--- config.mk ---
export PLATFORM = asap7
export DESIGN_NAME = spwm_gate_gen_flat
export DESIGN_NICKNAME = d
export VERILOG_FILES = /design/src/rtl/spwm_pkg.sv /design/src/rtl/spwm_gate_gen_if.sv /design/src/rtl/spwm_deadtime.sv /design/src/rtl/spwm_gate_gen.sv /design/src/flat_wrapper.sv
export SDC_FILE = /design/constraint.sdc
export NUM_CORES = 1
export LEC_CHECK = 0
export ABC_AREA = 1
export ABC_CLOCK_PERIOD_IN_PS = 416
export BUFFER_PORTS_ARGS = -buffer_cell BUFx2_ASAP7_75t_R
export CORE_MARGIN = 1.2
export CORE_UTILIZATION = 50
export CORNER = TC
export DETAILED_ROUTE_END_ITERATION = 16
export GPL_TIMING_DRIVEN = 0
export PLACE_DENSITY = 0.67
export SETUP_SLACK_MARGIN = 5.0
export SLEW_MARGIN = 5
export SYNTH_ARGS = -nofsm -noshare
export SYNTH_HDL_FRONTEND = slang
export SYNTH_HIERARCHICAL = 1
export SYNTH_MINIMUM_KEEP_SIZE = 0
export SYNTH_SLANG_ARGS = --single-unit
export TNS_END_PERCENT = 50
--- constraint.sdc ---
# times in ps, capacitances in fF
create_clock -name clk_in -period 416 [get_ports clk_in]
set_input_delay 83.2 -clock clk_in [delete_from_list [all_inputs] [get_ports clk_in]]
set_output_delay 83.2 -clock clk_in [all_outputs]
set_load 10 [all_outputs]
--- src/rtl/spwm_pkg.sv ---
// Shared types and constants for the SPWM gate generator.
//   SAMPLE_W        : width of reference samples and carrier
//   DEAD_W          : width of the dead-time counter
//   *_DEF           : default generics for the top level
//   dt_state_e      : dead-time FSM state encoding
package spwm_pkg;

  localparam int unsigned SAMPLE_W        = 12;
  localparam int unsigned DEAD_W          = 8;
  localparam int unsigned CARRIER_MAX_DEF = 1638;
  localparam int unsigned DEAD_TIME_DEF   = 8;

  typedef logic [SAMPLE_W-1:0] sample_t;

  typedef enum logic [2:0] {
    OFF   = 3'd0,
    HI_ON = 3'd1,
    DT_HL = 3'd2,
    LO_ON = 3'd3,
    DT_LH = 3'd4
  } dt_state_e;

endpackage

--- src/rtl/spwm_gate_gen_if.sv ---
// Signal bundle between the controller and the SPWM gate generator.
//   en      : gate enable (master -> slave)
//   ref_in  : modulating sample, one per clock (master -> slave)
//   carrier : triangular carrier value (slave -> master)
//   sync    : carrier valley marker (slave -> master)
//   gate_h  : high-side gate drive (slave -> master)
//   gate_l  : low-side gate drive (slave -> master)
interface spwm_gate_gen_if;
  import spwm_pkg::*;

  logic    en;
  sample_t ref_in;
  sample_t carrier;
  logic    sync;
  logic    gate_h;
  logic    gate_l;

  modport master (output en, ref_in, input carrier, sync, gate_h, gate_l);
  modport slave  (input en, ref_in, output carrier, sync, gate_h, gate_l);

endinterface

--- src/rtl/spwm_deadtime.sv ---
// Dead-time inserter: turns the raw PWM comparison into complementary
// gate drives with DEAD_TIME idle cycles at every hand-over.
//   clk_in, rst_n : clock, async active-low reset
//   pwm_raw       : raw comparator output (1 = high side wanted)
//   en            : enable; 0 drops to OFF on the next edge
//   gate_h/gate_l : registered gate drives, never both high
module spwm_deadtime
  import spwm_pkg::*;
#(
  parameter int unsigned DEAD_TIME = DEAD_TIME_DEF
) (
  input  logic clk_in,
  input  logic rst_n,
  input  logic pwm_raw,
  input  logic en,
  output logic gate_h,
  output logic gate_l
);

  localparam logic [DEAD_W-1:0] DT_LOAD = DEAD_W'(DEAD_TIME);
  localparam logic [DEAD_W-1:0] DT_ONE  = DEAD_W'(1);

  dt_state_e         state;
  logic [DEAD_W-1:0] dead_cnt;

  // State, counter and gates update together so the gates are pure flops.
  always_ff @(posedge clk_in or negedge rst_n) begin
    if (!rst_n) begin
      state    <= OFF;
      dead_cnt <= '0;
      gate_h   <= 1'b0;
      gate_l   <= 1'b0;
    end else if (!en) begin
      state    <= OFF;
      dead_cnt <= '0;
      gate_h   <= 1'b0;
      gate_l   <= 1'b0;
    end else begin
      unique case (state)
        OFF: begin
          state    <= DT_LH;
          dead_cnt <= DT_LOAD;
          gate_h   <= 1'b0;
          gate_l   <= 1'b0;
        end
        HI_ON: begin
          if (!pwm_raw) begin
            state    <= DT_HL;
            dead_cnt <= DT_LOAD;
            gate_h   <= 1'b0;
          end
        end
        LO_ON: begin
          if (pwm_raw) begin
            state    <= DT_LH;
            dead_cnt <= DT_LOAD;
            gate_l   <= 1'b0;
          end
        end
        DT_HL, DT_LH: begin
          // Exit side is chosen from pwm_raw now, not from the entry edge.
          if (dead_cnt == DT_ONE) begin
            state    <= pwm_raw ? HI_ON : LO_ON;
            dead_cnt <= '0;
            gate_h   <= pwm_raw;
            gate_l   <= !pwm_raw;
          end else begin
            dead_cnt <= dead_cnt - DT_ONE;
          end
        end
        default: begin
          state    <= OFF;
          dead_cnt <= '0;
          gate_h   <= 1'b0;
          gate_l   <= 1'b0;
        end
      endcase
    end
  end

endmodule

--- src/rtl/spwm_gate_gen.sv ---
// Sine-PWM gate generator: triangular carrier, valley-latched reference,
// comparator and dead-time protected complementary gate outputs.
//   clk_in, rst_n : clock, async active-low reset
//   bus (slave)   : en, ref_in in; carrier, sync, gate_h, gate_l out
module spwm_gate_gen
  import spwm_pkg::*;
#(
  parameter int unsigned CARRIER_MAX = CARRIER_MAX_DEF,
  parameter int unsigned DEAD_TIME   = DEAD_TIME_DEF
) (
  input  logic            clk_in,
  input  logic            rst_n,
  spwm_gate_gen_if.slave  bus
);

  localparam sample_t CMAX = SAMPLE_W'(CARRIER_MAX);
  localparam sample_t ONE  = SAMPLE_W'(1);

  sample_t carrier_q;
  sample_t carrier_nxt_c;
  sample_t ref_q;
  logic    dir_up;
  logic    sync_q;
  logic    pwm_raw_c;

  // Next carrier value; the end points force the turn-around directly.
  always_comb begin
    carrier_nxt_c = carrier_q;
    if (carrier_q == '0) begin
      carrier_nxt_c = ONE;
    end else if (carrier_q == CMAX) begin
      carrier_nxt_c = CMAX - ONE;
    end else if (dir_up) begin
      carrier_nxt_c = carrier_q + ONE;
    end else begin
      carrier_nxt_c = carrier_q - ONE;
    end
  end

  // Carrier, direction, valley marker and valley-latched reference.
  always_ff @(posedge clk_in or negedge rst_n) begin
    if (!rst_n) begin
      carrier_q <= '0;
      dir_up    <= 1'b1;
      sync_q    <= 1'b1;
      ref_q     <= '0;
    end else begin
      carrier_q <= carrier_nxt_c;
      sync_q    <= (carrier_nxt_c == '0);
      if (carrier_q == '0) begin
        dir_up <= 1'b1;
        ref_q  <= (bus.ref_in > CMAX) ? CMAX : bus.ref_in;
      end else if (carrier_q == CMAX) begin
        dir_up <= 1'b0;
      end
    end
  end

  assign pwm_raw_c   = (ref_q > carrier_q);
  assign bus.carrier = carrier_q;
  assign bus.sync    = sync_q;

  spwm_deadtime #(
    .DEAD_TIME (DEAD_TIME)
  ) u_deadtime (
    .clk_in  (clk_in),
    .rst_n   (rst_n),
    .pwm_raw (pwm_raw_c),
    .en      (bus.en),
    .gate_h  (bus.gate_h),
    .gate_l  (bus.gate_l)
  );

endmodule

--- src/flat_wrapper.sv ---
// flat-port wrapper written by rule: the top's interface ports become plain ports
module spwm_gate_gen_flat import spwm_pkg::*;
#(
  parameter int unsigned CARRIER_MAX = CARRIER_MAX_DEF,
  parameter int unsigned DEAD_TIME   = DEAD_TIME_DEF
)
  (clk_in, rst_n, bus_en, bus_ref_in, bus_carrier, bus_sync, bus_gate_h, bus_gate_l);
  spwm_gate_gen_if bus_i ();
  input  logic clk_in;
  input  logic rst_n;
  input wire logic [$bits(bus_i.en)-1:0] bus_en;
  input wire logic [$bits(bus_i.ref_in)-1:0] bus_ref_in;
  output wire logic [$bits(bus_i.carrier)-1:0] bus_carrier;
  output wire logic [$bits(bus_i.sync)-1:0] bus_sync;
  output wire logic [$bits(bus_i.gate_h)-1:0] bus_gate_h;
  output wire logic [$bits(bus_i.gate_l)-1:0] bus_gate_l;
  assign bus_i.en = bus_en;
  assign bus_i.ref_in = bus_ref_in;
  assign bus_carrier = bus_i.carrier;
  assign bus_sync = bus_i.sync;
  assign bus_gate_h = bus_i.gate_h;
  assign bus_gate_l = bus_i.gate_l;
  spwm_gate_gen #(.CARRIER_MAX(CARRIER_MAX), .DEAD_TIME(DEAD_TIME)) u_core (.clk_in(clk_in), .rst_n(rst_n), .bus(bus_i));
endmodule
==> Implementation_results.wiki, run 1 <==
{| class="wikitable"
! Metric !! Value
|-
| Result of the run || completed
|-
| Worst rel slew slack || between 40% and 50%
|-
| Longest individual stage delay on the worst path || 80 ps
|-
| Post-CTS setup buffer count || 0
|-
| Area contributors post-synth || DFFASRHQNx1_ASAP7_75t_R (30%), NAND2x1_ASAP7_75t_R (7.0%), NOR2x1_ASAP7_75t_R (7.0%)
|-
| Minimum period implied by the final worst setup slack || ~390 ps
|-
| Worst hold slack || 45.2 ps
|-
| WL M2 || between 300 and 400 um
|-
| Crit Path Class || reg -> reg
|-
| Clock sink total || 38
|-
| Effective utilization at floorplan || 52.0%
|-
| Number of nets with antenna violations after detailed routing || 0
|-
| # Max-Cap Violations || 0
|-
| Part of the total power dissipated in sequential elements || 33.8%
|-
| Total congestion overflow || 0
|-
| Total Routed Length || 822 um
|-
| Post-route fraction of the period consumed by the critical path || 94.0%
|-
| Worst ir drop on vdd || 3740 uV
|-
| Clock edge transition at the registers on the reported setup and hold paths || 38 ps
|-
| Die H || approximately 12 um
|-
| Post-synthesis compound-gate area fraction || 19.3%
|-
| Maximum number of pins on one net before global-route repair || 39
|-
| Buffer cell driving the clock tree root || BUFx2_ASAP7_75t_R
|-
| Final Net Count || 460
|-
| Source of the worst register-to-register timing path || u_core/bus.carrier[10]
|-
| Worst skew pair latency || 54 ps
|-
| Fraction of power consumed by combinational cells || 49.7%
|-
| Worst Skew || 5.44 ps
|-
| Number of antenna cells inserted || 0
|-
| Setup TNS || 0 ps
|-
| Vias in the first global route || 2,937
|-
| Switching power as a share of total power || 44.3%
|-
| Finish-stage setup viols || 0
|-
| Timing-limited maximum frequency || approximately 2600 MHz
|-
| Cell with the largest stage delay on the worst path || DFFASRHQNx1_ASAP7_75t_R
|-
| GP Congestion || 0.556
|-
| Buffer levels on the longest clock path || 2
|-
| Synth cell count leaders || INVx1_ASAP7_75t_R (55), DFFASRHQNx1_ASAP7_75t_R (38), NAND2x1_ASAP7_75t_R (38), NOR2x1_ASAP7_75t_R (38), AND2x2_ASAP7_75t_R (22)
|-
| # hold bufs at CTS || 0
|-
| Crit path launch || u_core/bus.carrier[10]
|-
| Number of optimization iterations in the first detailed-route pass || 3
|-
| Ordered cell list for the critical path || INVx2 -> NAND2x1 -> AND3x1 -> AND3x1 -> AND3x1 -> NAND2x1 -> AOI22x1 -> INVx1 -> OAI21x1 -> NAND2x2 -> INVx4 -> NAND2x1 -> OAI21x1
|-
| Total count of hold-check failures in the final report || 0
|-
| Post-Synthesis Cells || 370
|-
| Register area share after synthesis || 30.3%
|-
| Ratio of cells with drive above 1 in the final layout || 30.8%
|-
| Crit end category || flop
|-
| Number of DRC markers in iteration 0 || 42
|-
| Yosys synthesis warning count || 34
|-
| Die area || 148 sq um
|-
| CTS HTree Levels || 2
|-
| Number of pins with negative max-slew slack in the final report || 0
|-
| Average cell area after synthesis || 0.128 sq um
|-
| DRC Markers || 0
|-
| Clock share of power || 16.5%
|-
| Total number of placement rows || 35
|-
| Crit start category || flop
|-
| Fraction of synthesized cell area in xor and xnor cells || 9.60%
|-
| Clock tree from TritonCTS || built
|-
| Type of the tightest min-delay check || in -> reg
|-
| Routed length on M4 || 57 um
|-
| Switching component of the power || 0.000161 W
|-
| CTS-repair resized insts || 0
|-
| Placed cells || around 500
|-
| Global-route wire length before repair || 1380 um
|-
| Number of ports placed on the die boundary || 30
|-
| PortBufs || 29
|-
| Dominant combinational cell family by area after synthesis || simple AND/OR/NAND/NOR gates
|-
| Vias per inst || 5.98
|-
| M3 Routed Length || 410 um
|-
| Actual slew at the worst max-slew pin || 176 ps
|-
| Post-synthesis cell type with the largest combined area || DFFASRHQNx1_ASAP7_75t_R
|-
| Combined global-route utilization of all metal layers || under 10%
|-
| Inserted Clock Buffers || 5
|-
| Cell internal power dissipation || 0.000202 W
|-
| Data arrival time of the worst path || 427 ps
|-
| Post-synth top flop || DFFASRHQNx1_ASAP7_75t_R
|-
| Core region area || 91.3 sq um
|-
| Adder and majority cell fraction of the synthesized area || 0.706%
|-
| Power density over the cells || approximately 6700 nW/um^2
|-
| LEAKAGE || 46.7 nW
|-
| Post-route setup slack || 25.0 ps
|-
| Via Count || slightly above 3,000
|-
| Detailed placer's ending HPWL || 678 um
|-
| Critical path fanouts, max || 8
|-
| Critical path data required time || about 450 ps
|-
| Hold_sp || bus_ref_in[1]
|-
| Count leader, synth || INVx1_ASAP7_75t_R
|-
| Synth async-reset ratio || 100%
|-
| Area grow syn2layout || 13.9%
|-
| Post-synth cell types || 40
|-
| Top-area cell type share of the netlist area || a little under a third
|-
| #FFs+latches synth || 38
|-
| Routed length per instance || 1.60 um
|-
| Final non-filler cell total || 515
|-
| Cell Area, Synth || 47.5 sq um
|-
| Die X || approximately 12 um
|-
| Utilization of the core after routing || 59.2%
|-
| Setup slack after placement || 19.4 ps
|-
| Simple-gate share of the synthesized area || 30.0%
|-
| Reg2Reg Setup Slack || about 25 ps
|-
| Unrepaired setup endpoints after global routing || no
|}
state kept, by name, indices dropped and copies added, names as in the netlist:
name,flops
u_core/bus.carrier,12
u_core/bus.sync,1
u_core/dir_up,1
u_core/ref_q,11
u_core/u_deadtime/dead_cnt,8
u_core/u_deadtime/gate_h,1
u_core/u_deadtime/gate_l,1
u_core/u_deadtime/state,3
layout by cell type (no fill, tap or decap), drive strengths merged:
master	n
INV	66
XNOR2	12
OA21	7
FA	1
OAI21	19
AOI221	1
OR2	4
OA211	2
AOI211	2
AOI22	8
MAJ	1
AO22	5
AND3	13
NOR2	43
AOI21	19
DFFASRHQN	38
AND2	22
NAND3	7
NOR3	3
OAI22	2
BUF	52
TIEHI	38
AND4	4
AO21	13
XOR2	16
OR3	2
NAND2	45
stage by stage:
step	cell area, sq um	total power (W)
2_1_floorplan	49.1	0.000286
3_3_place_gp	53.3	0.000305
3_5_place_dp	53.3	0.000307
4_1_cts	53.9	0.000366
5_1_grt	54.1	0.000377
6_report	54.1	0.000363
metal layers:
| layer | up-vias | global-route usage, % | part of all wire [%] |
|---|---|---|---|
| M1 | 1259 | - | - |
| M2 | 1693 | 16.8 | 41 |
| M3 | 113 | 14.5 | 50 |
| M4 | 15 | 2.01 | 6.9 |
| M5 | 0 | 1.30 | 1.5 |
| M6 | 0 | 0 | 0 |
| M7 | - | 0 | 0 |
worst max-delay path: cells and delay by family, from the launching register on:
kind                   cells  cell delay (ps)
buffers and inverters      3               73
AOI/OAI and AO/OA          3               51
and+or+nand+nor            7              166
DFF                        1               80
worst paths after layout:
kind,end,cells past startpoint
max,u_core/u_deadtime/dead_cnt[7],13
min,u_core/ref_q[1],3
max reg2reg,u_core/u_deadtime/dead_cnt[7],13
min reg2reg,u_core/ref_q[1],1
max in group asynchronous,u_core/dir_up,1
min in group asynchronous,u_core/u_deadtime/dead_cnt[1],1
power groups by stage:
stage | Combinational (W) | Sequential, W | Clock (W)
after floorplan | 0.000163 | 0.000123 | 0
after global placement | 0.000179 | 0.000126 | 0
after detailed placement | 0.000181 | 0.000126 | 0
after CTS | 0.000181 | 0.000123 | 0.0000615
after global routing | 0.000189 | 0.000124 | 0.0000641
final | 0.000180 | 0.000123 | 0.0000600
cells by family after synthesis:
logic type | Yosys count
fa+ha+maj | 2
flops | 38
simple gates | 143
buf+inv | 79
other cells | 2
compound gates | 78
xor+xnor | 28
cell type report:
cell class / count / area, sq um
well taps: 70 / 2.04
fillers: 552 / 37.2
flip-flops and latches: 38 / 14.4
clock inverters: 2 / 0.146
multi-input cells: 251 / 28.3
tie cells: 38 / 1.66
clock buffers: 6 / 0.539
repair buffers: 31 / 2.29
inverters: 64 / 3.02
plain buffers: 15 / 1.68
No activity file was read; power rests on OpenSTA's default activity.
==> inputs of run 2 (changes only) <==
--- a/config.mk
+++ b/config.mk
@@ -9,11 +9,11 @@
 export ABC_CLOCK_PERIOD_IN_PS = 416
 export BUFFER_PORTS_ARGS = -buffer_cell BUFx2_ASAP7_75t_R
 export CORE_MARGIN = 1.2
-export CORE_UTILIZATION = 50
+export CORE_UTILIZATION = 60
 export CORNER = TC
 export DETAILED_ROUTE_END_ITERATION = 16
 export GPL_TIMING_DRIVEN = 0
-export PLACE_DENSITY = 0.67
+export PLACE_DENSITY = 0.79
 export SETUP_SLACK_MARGIN = 5.0
 export SLEW_MARGIN = 5
 export SYNTH_ARGS = -nofsm -noshare
==> run 2 against run 1 <==
Critical path depth unchanged; via count up 2.9%; final area is 0.32% lower; count of clock-buffer cells in the layout did not move; sequential power about the same; clock power is 0.8% higher; utilization increased by 11 points; critical endpoint is now u_core/u_deadtime/state[2]; largest power group unchanged; highest routed layer unchanged.
==> Implementation_results.wiki, run 2 (synthesis gave the netlist of run 1 again) <==
{| class="wikitable"
! Metric !! Value
|-
| Clock tree from TritonCTS || built (unchanged)
|-
| Vias per inst || 6.23 (was 5.98)
|-
| Fillcell total || 449 (was 552)
|-
| Switching component of the power || 0.000161 W (about the same)
|-
| Number of antenna cells inserted || 0 (unchanged)
|-
| Die X || 11.3 um (was 12.1 um)
|-
| Placed cells || 499 (was 505)
|-
| Fraction of power consumed by combinational cells || 49.7% (about the same)
|-
| Storage element area || 14.4 sq um (unchanged)
|-
| Dpl cell area || 53.1 sq um (was 53.3 sq um)
|-
| Critical path fanouts, max || 8 (unchanged)
|-
| PortBufs || 29 (unchanged)
|-
| Type of the tightest min-delay check || in -> reg (unchanged)
|-
| Unrepaired setup endpoints after global routing || no (unchanged)
|-
| Crit end category || flop (unchanged)
|-
| Routed length per instance || 1.58 um (was 1.60 um)
|-
| Die H || 11.3 um (was 12.1 um)
|-
| Power density over the cells || 6740 nW/um^2 (was 6710 nW/um^2)
|-
| Timing-limited maximum frequency || 2550 MHz (was 2560 MHz)
|-
| Number of nets with antenna violations after detailed routing || 0 (unchanged)
|-
| Commonest cells after routing, fill and taps aside || INVx1_ASAP7_75t_R (54), NOR2x1_ASAP7_75t_R (38), NAND2x1_ASAP7_75t_R (38), DFFASRHQNx1_ASAP7_75t_R (38), TIEHIx1_ASAP7_75t_R (38) (unchanged)
|-
| Cell internal power dissipation || 0.000202 W (about the same)
|-
| Worst rel slew slack || 44.4% (was 45.1%)
|-
| Worst skew pair latency || 55 ps (was 54 ps)
|-
| Die area || 128 sq um (was 148 sq um)
|-
| Clock sink total || 38 (unchanged)
|-
| Ratio of cells with drive above 1 in the final layout || 30.8% (unchanged)
|-
| Effective utilization at floorplan || 62.1% (was 52.0%)
|-
| Setup TNS || 0 ps (unchanged)
|-
| Number of optimization iterations in the first detailed-route pass || 2 (was 3)
|-
| Total Routed Length || 802 um (was 822 um)
|-
| Multi-input combinational cell area || 28.3 sq um (unchanged)
|-
| Worst Skew || 5.97 ps (was 5.44 ps)
|-
| Crit Path Class || reg -> reg (unchanged)
|-
| DRC Markers || 0 (unchanged)
|-
| Most frequent standard cell in the layout excluding fill and tap cells || INVx1_ASAP7_75t_R (unchanged)
|-
| Number of pins with negative max-slew slack in the final report || 0 (unchanged)
|-
| Number of ports placed on the die boundary || 30 (unchanged)
|-
| Post-route fraction of the period consumed by the critical path || 94.4% (was 94.0%)
|-
| Actual slew at the worst max-slew pin || 178 ps (was 176 ps)
|-
| CTS HTree Levels || 2 (unchanged)
|-
| Detailed placer's ending HPWL || 643 um (was 678 um)
|-
| Maximum number of pins on one net before global-route repair || 39 (unchanged)
|-
| Total congestion overflow || 0 (unchanged)
|-
| Clock edge transition at the registers on the reported setup and hold paths || 39 ps (was 38 ps)
|-
| Final Net Count || 460 (unchanged)
|-
| Number of DRC markers in iteration 0 || 50 (was 42)
|-
| Worst ir drop on vdd || 2720 uV (was 3740 uV)
|-
| Buffer levels on the longest clock path || 2 (unchanged)
|-
| # Max-Cap Violations || 0 (unchanged)
|-
| LEAKAGE || 46.7 nW (unchanged)
|-
| Total number of placement rows || 32 (was 35)
|-
| Critical path data required time || 454 ps (was 452 ps)
|-
| Inserted Clock Buffers || 5 (unchanged)
|-
| Final non-filler cell total || 509 (was 515)
|-
| Minimum period implied by the final worst setup slack || 393 ps (was 391 ps)
|-
| Layout Cell Area excl Fill || 53.9 sq um (was 54.1 sq um)
|-
| Part of the total power dissipated in sequential elements || 33.7% (was 33.8%)
|-
| Core region area || 76.5 sq um (was 91.3 sq um)
|-
| Crit start category || flop (unchanged)
|-
| Finish-stage setup viols || 0 (unchanged)
|-
| Global-route wire length before repair || 1370 um (was 1380 um)
|-
| Result of the run || completed (unchanged)
|-
| Via Count || 3,170 (was 3,080)
|-
| Switching power as a share of total power || 44.4% (was 44.3%)
|-
| Clock share of power || 16.6% (was 16.5%)
|-
| Area grow syn2layout || 13.5% (was 13.9%)
|-
| Vias in the first global route || 3,114 (was 2,937)
|-
| Combined global-route utilization of all metal layers || 8.24% (was 7.13%)
|-
| Total count of hold-check failures in the final report || 0 (unchanged)
|-
| Data arrival time of the worst path || 431 ps (was 427 ps)
|-
| Max FFs per register || 12 (unchanged)
|-
| Buffer cell driving the clock tree root || BUFx2_ASAP7_75t_R (unchanged)
|-
| GP Congestion || 0.500 (was 0.556)
|}
[run 2: path summary, 6_finish.rpt]
path | startpoint | end | slack (ps) | depth (start not counted)
setup / recovery | u_core/bus.carrier[10] | u_core/u_deadtime/state[2] | 23 | 13
hold / removal | bus_ref_in[1] | u_core/ref_q[1] | 45 | 3
setup reg to reg | u_core/bus.carrier[10] | u_core/u_deadtime/state[2] | 23 | 13
hold reg to reg | u_core/ref_q[1] | u_core/ref_q[1] | 57 | 1
max in group asynchronous | rst_n | u_core/dir_up | 278 | 1
min in group asynchronous | rst_n | u_core/bus.carrier[8] | 53 | 1
[run 2: area by class of cell]
class	instances	area share, %
multi-input combinational	251	52.5
inverter	64	5.59
clock buffer	6	1.00
timing repair buffer	31	4.24
tie	38	3.08
sequential	38	26.7
tap	64	3.46
buffer	15	3.11
clock inverter	2	0.270
[run 2: timing repair]
item	CTS	global route
setup buffers	0	2
setup endpoints to repair	0	1
hold buffers	0	0
hold endpoints to repair	0	0
resized for setup	0	0
[run 2: power by group through the flow]
stage / clock network [W] / logic, W / registers, W
CTS: 0.0000615 / 0.000181 / 0.000123
finish: 0.0000605 / 0.000181 / 0.000123
global route: 0.0000642 / 0.000190 / 0.000124
floorplan: 0 / 0.000163 / 0.000123
global placement: 0 / 0.000179 / 0.000125
detailed placement: 0 / 0.000180 / 0.000126
[run 2: per-stage QoR]
step	util (%)	hold slack (ps)	worst slack (ps)	total power, W
2_1_floorplan	-	56.4	12.7	0.000286
3_3_place_gp	69.4	59.3	27.9	0.000304
3_5_place_dp	69.4	59.3	23.9	0.000306
4_1_cts	70.3	43.8	19.2	0.000365
5_1_grt	70.5	40.5	8.32	0.000378
6_report	70.5	44.9	23.5	0.000364
[run 2: layer usage]
metal,global-route usage (%),vias to the layer above,wire (um)
M2,17.3,1774,292
M3,18.6,113,436
M6,0,0,0
M5,1.86,0,24
M1,-,1259,-
M4,1.86,24,48
M7,0,-,0
[run 2: worst max-delay path, stage by stage (launching register included)]
cell and delay (ps):
DFFASRHQNx1_ASAP7_75t_R 80, INVx2_ASAP7_75t_R 21, NAND2x1_ASAP7_75t_R 14, AND3x1_ASAP7_75t_R 30, AND3x1_ASAP7_75t_R 31, AND3x1_ASAP7_75t_R 35, NAND2x1_ASAP7_75t_R 14, AOI22x1_ASAP7_75t_R 23
INVx1_ASAP7_75t_R 31, OAI21x1_ASAP7_75t_R 19, NAND2x2_ASAP7_75t_R 28, INVx4_ASAP7_75t_R 21, OAI21x1_ASAP7_75t_R 12, NAND2x1_ASAP7_75t_R 14
==> inputs of run 3 (changes only) <==
--- a/config.mk
+++ b/config.mk
@@ -8,14 +8,14 @@
 export ABC_AREA = 1
 export ABC_CLOCK_PERIOD_IN_PS = 416
 export BUFFER_PORTS_ARGS = -buffer_cell BUFx2_ASAP7_75t_R
-export CORE_MARGIN = 1.2
+export CORE_MARGIN = 0.5
 export CORE_UTILIZATION = 60
 export CORNER = TC
 export DETAILED_ROUTE_END_ITERATION = 16
 export GPL_TIMING_DRIVEN = 0
 export PLACE_DENSITY = 0.79
 export SETUP_SLACK_MARGIN = 5.0
-export SLEW_MARGIN = 5
+export SLEW_MARGIN = 20
 export SYNTH_ARGS = -nofsm -noshare
 export SYNTH_HDL_FRONTEND = slang
 export SYNTH_HIERARCHICAL = 1
==> run 3 against run 2 <==
Sequential share of layout area shrank 0.072 points; clock skew is 0.79 ps lower; power increased by 2.9%; setup slack better by 0.60 ps; utilization increased by 0.19 points; global-route usage increased by 2.3 points; critical path depth is 1 lower; non-clock buffer count stayed put; register-to-register slack is essentially flat; highest routed layer unchanged.
==> Implementation_results.wiki, run 3 (synthesis gave the netlist of run 1 again) <==
{| class="wikitable"
! Metric !! Value
|-
| Area grow syn2layout || 13.8% (was 13.5%)
|-
| Max FFs per register || 12 (unchanged)
|-
| DRC Markers || 0 (unchanged)
|-
| Timing-limited maximum frequency || 2550 MHz (about the same)
|-
| Crit Path Class || reg -> reg (unchanged)
|-
| Clock edge transition at the registers on the reported setup and hold paths || 39 ps (about the same)
|-
| Finish-stage setup viols || 0 (unchanged)
|-
| Total number of placement rows || 32 (unchanged)
|-
| Combined global-route utilization of all metal layers || 10.5% (was 8.24%)
|-
| Buffer cell driving the clock tree root || BUFx2_ASAP7_75t_R (unchanged)
|-
| PortBufs || 29 (unchanged)
|-
| Critical path fanouts, max || 8 (unchanged)
|-
| Post-route fraction of the period consumed by the critical path || 94.2% (was 94.4%)
|-
| Vias per inst || 6.25 (was 6.23)
|-
| Most frequent standard cell in the layout excluding fill and tap cells || INVx1_ASAP7_75t_R (unchanged)
|-
| Core region area || 76.5 sq um (unchanged)
|-
| Total count of hold-check failures in the final report || 0 (unchanged)
|-
| Number of ports placed on the die boundary || 30 (unchanged)
|-
| Critical path data required time || 451 ps (was 454 ps)
|-
| Worst Skew || 5.18 ps (was 5.97 ps)
|-
| Total congestion overflow || 0 (unchanged)
|-
| Via Count || 3,182 (was 3,170)
|-
| Number of nets with antenna violations after detailed routing || 0 (unchanged)
|-
| Buffer levels on the longest clock path || 2 (unchanged)
|-
| Unrepaired setup endpoints after global routing || no (unchanged)
|-
| Data arrival time of the worst path || 427 ps (was 431 ps)
|-
| Power density over the cells || 6920 nW/um^2 (was 6740 nW/um^2)
|-
| Result of the run || completed (unchanged)
|-
| Detailed placer's ending HPWL || 633 um (was 643 um)
|-
| Minimum period implied by the final worst setup slack || 392 ps (was 393 ps)
|-
| Total Routed Length || 796 um (was 802 um)
|-
| Ratio of cells with drive above 1 in the final layout || 30.8% (unchanged)
|-
| Effective utilization at floorplan || 62.1% (unchanged)
|-
| Crit start category || flop (unchanged)
|-
| # hold bufs at CTS || 0 (unchanged)
|-
| Crit end category || flop (unchanged)
|-
| Worst ir drop on vdd || 2740 uV (was 2720 uV)
|-
| Die area || 98.0 sq um (was 128 sq um)
|-
| Inserted Clock Buffers || 5 (unchanged)
|-
| Post-CTS setup buffer count || 0 (unchanged)
|-
| Number of DRC markers in iteration 0 || 51 (was 50)
|-
| Maximum number of pins on one net before global-route repair || 39 (unchanged)
|-
| Type of the tightest min-delay check || in -> reg (unchanged)
|-
| Post-route setup slack || 24.1 ps (was 23.5 ps)
|-
| Vias in the first global route || 3,125 (was 3,114)
|-
| Fillcell total || 394 (was 449)
|-
| Number of optimization iterations in the first detailed-route pass || 2 (unchanged)
|-
| Final Net Count || 460 (unchanged)
|-
| GP Congestion || 0.520 (was 0.500)
|-
| Actual slew at the worst max-slew pin || 173 ps (was 178 ps)
|-
| Clock tree from TritonCTS || built (unchanged)
|-
| Die X || 9.90 um (was 11.3 um)
|-
| # Max-Cap Violations || 0 (unchanged)
|-
| Die H || 9.90 um (was 11.3 um)
|-
| Number of antenna cells inserted || 0 (unchanged)
|-
| Routed length per instance || 1.56 um (was 1.58 um)
|-
| Commonest cells after routing, fill and taps aside || INVx1_ASAP7_75t_R (54), NOR2x1_ASAP7_75t_R (38), NAND2x1_ASAP7_75t_R (38), DFFASRHQNx1_ASAP7_75t_R (38), TIEHIx1_ASAP7_75t_R (38) (unchanged)
|-
| CTS HTree Levels || 2 (unchanged)
|-
| LEAKAGE || 47.0 nW (was 46.7 nW)
|-
| Number of pins with negative max-slew slack in the final report || 0 (unchanged)
|-
| Global-route wire length before repair || 1330 um (was 1370 um)
|-
| Total power draw || 0.000374 W (was 0.000364 W)
|-
| Setup TNS || 0 ps (unchanged)
|-
| Worst skew pair latency || 55 ps (about the same)
|-
| Worst rel slew slack || 46.0% (was 44.4%)
|-
| Setup slack after placement || 23.6 ps (was 23.9 ps)
|-
| CTS-repair resized insts || 0 (unchanged)
|-
| Clock sink total || 38 (unchanged)
|}
-- run 3: cell types whose count changed in the layout (fill, tap and decap cells not counted), sizes merged --
cell | before | now
BUF | 52 | 53
INV | 66 | 65
-- run 3: per-layer routing --
metal	global-route usage (%)	vias to the layer above	wire, um
M1	-	1257	-
M2	22.1	1765	280
M3	24.3	134	443
M4	1.86	26	50
M5	2.41	0	21
M6	0	0	0
M7	0	-	0
-- run 3: final cells by class --
type	count	area, sq um	area share, %
multi-input cells	251	28.3	52.4
flip-flops and latches	38	14.4	26.6
inverters	64	3.02	5.58
repair buffers	31	2.29	4.23
well taps	64	1.87	3.45
plain buffers	15	1.68	3.10
tie cells	38	1.66	3.07
clock buffers	7	0.744	1.37
clock inverters	1	0.0875	0.162
-- run 3: stage by stage --
step	utilization, %	hold WS, ps	cell area, sq um	cells
global route	70.7	41.4	54.1	509
global placement	69.4	58.9	53.1	499
floorplan	-	56.4	49.1	406
detailed placement	69.4	58.9	53.1	499
finish	70.7	43.6	54.1	509
CTS	70.5	43.1	53.9	507
-- run 3: final timing paths --
check                                       startpoint  slack, ps                       endpoint  depth (start not counted)
worst max-delay path            u_core/bus.carrier[10]         24  u_core/u_deadtime/dead_cnt[7]                         12
worst min-delay path                     bus_ref_in[5]         44                u_core/ref_q[5]                          3
worst max register to register  u_core/bus.carrier[10]         24  u_core/u_deadtime/dead_cnt[7]                         12
worst min register to register         u_core/ref_q[1]         57                u_core/ref_q[1]                          1
max in group asynchronous                        rst_n        285                  u_core/dir_up                          1
min in group asynchronous                        rst_n         57          u_core/bus.carrier[7]                          1
-- run 3: critical path, cell delays in order, from the launching register on --
cell,delay (ps)
DFFASRHQNx1_ASAP7_75t_R,82
NAND2x1_ASAP7_75t_R,30
AND3x1_ASAP7_75t_R,34
AND3x1_ASAP7_75t_R,31
AND3x1_ASAP7_75t_R,35
NAND2x1_ASAP7_75t_R,14
AOI22x1_ASAP7_75t_R,24
INVx1_ASAP7_75t_R,31
OAI21x1_ASAP7_75t_R,19
NAND2x2_ASAP7_75t_R,28
INVx4_ASAP7_75t_R,21
NAND2x1_ASAP7_75t_R,13
OAI21x1_ASAP7_75t_R,9
-- run 3: where the power goes --
group	switching, W	total [W]	leakage, nW	internal, W
registers	0.0000196	0.000122	6.21	0.000103
logic	0.000104	0.000181	39.8	0.0000771
clock network	0.0000391	0.0000706	0.989	0.0000315
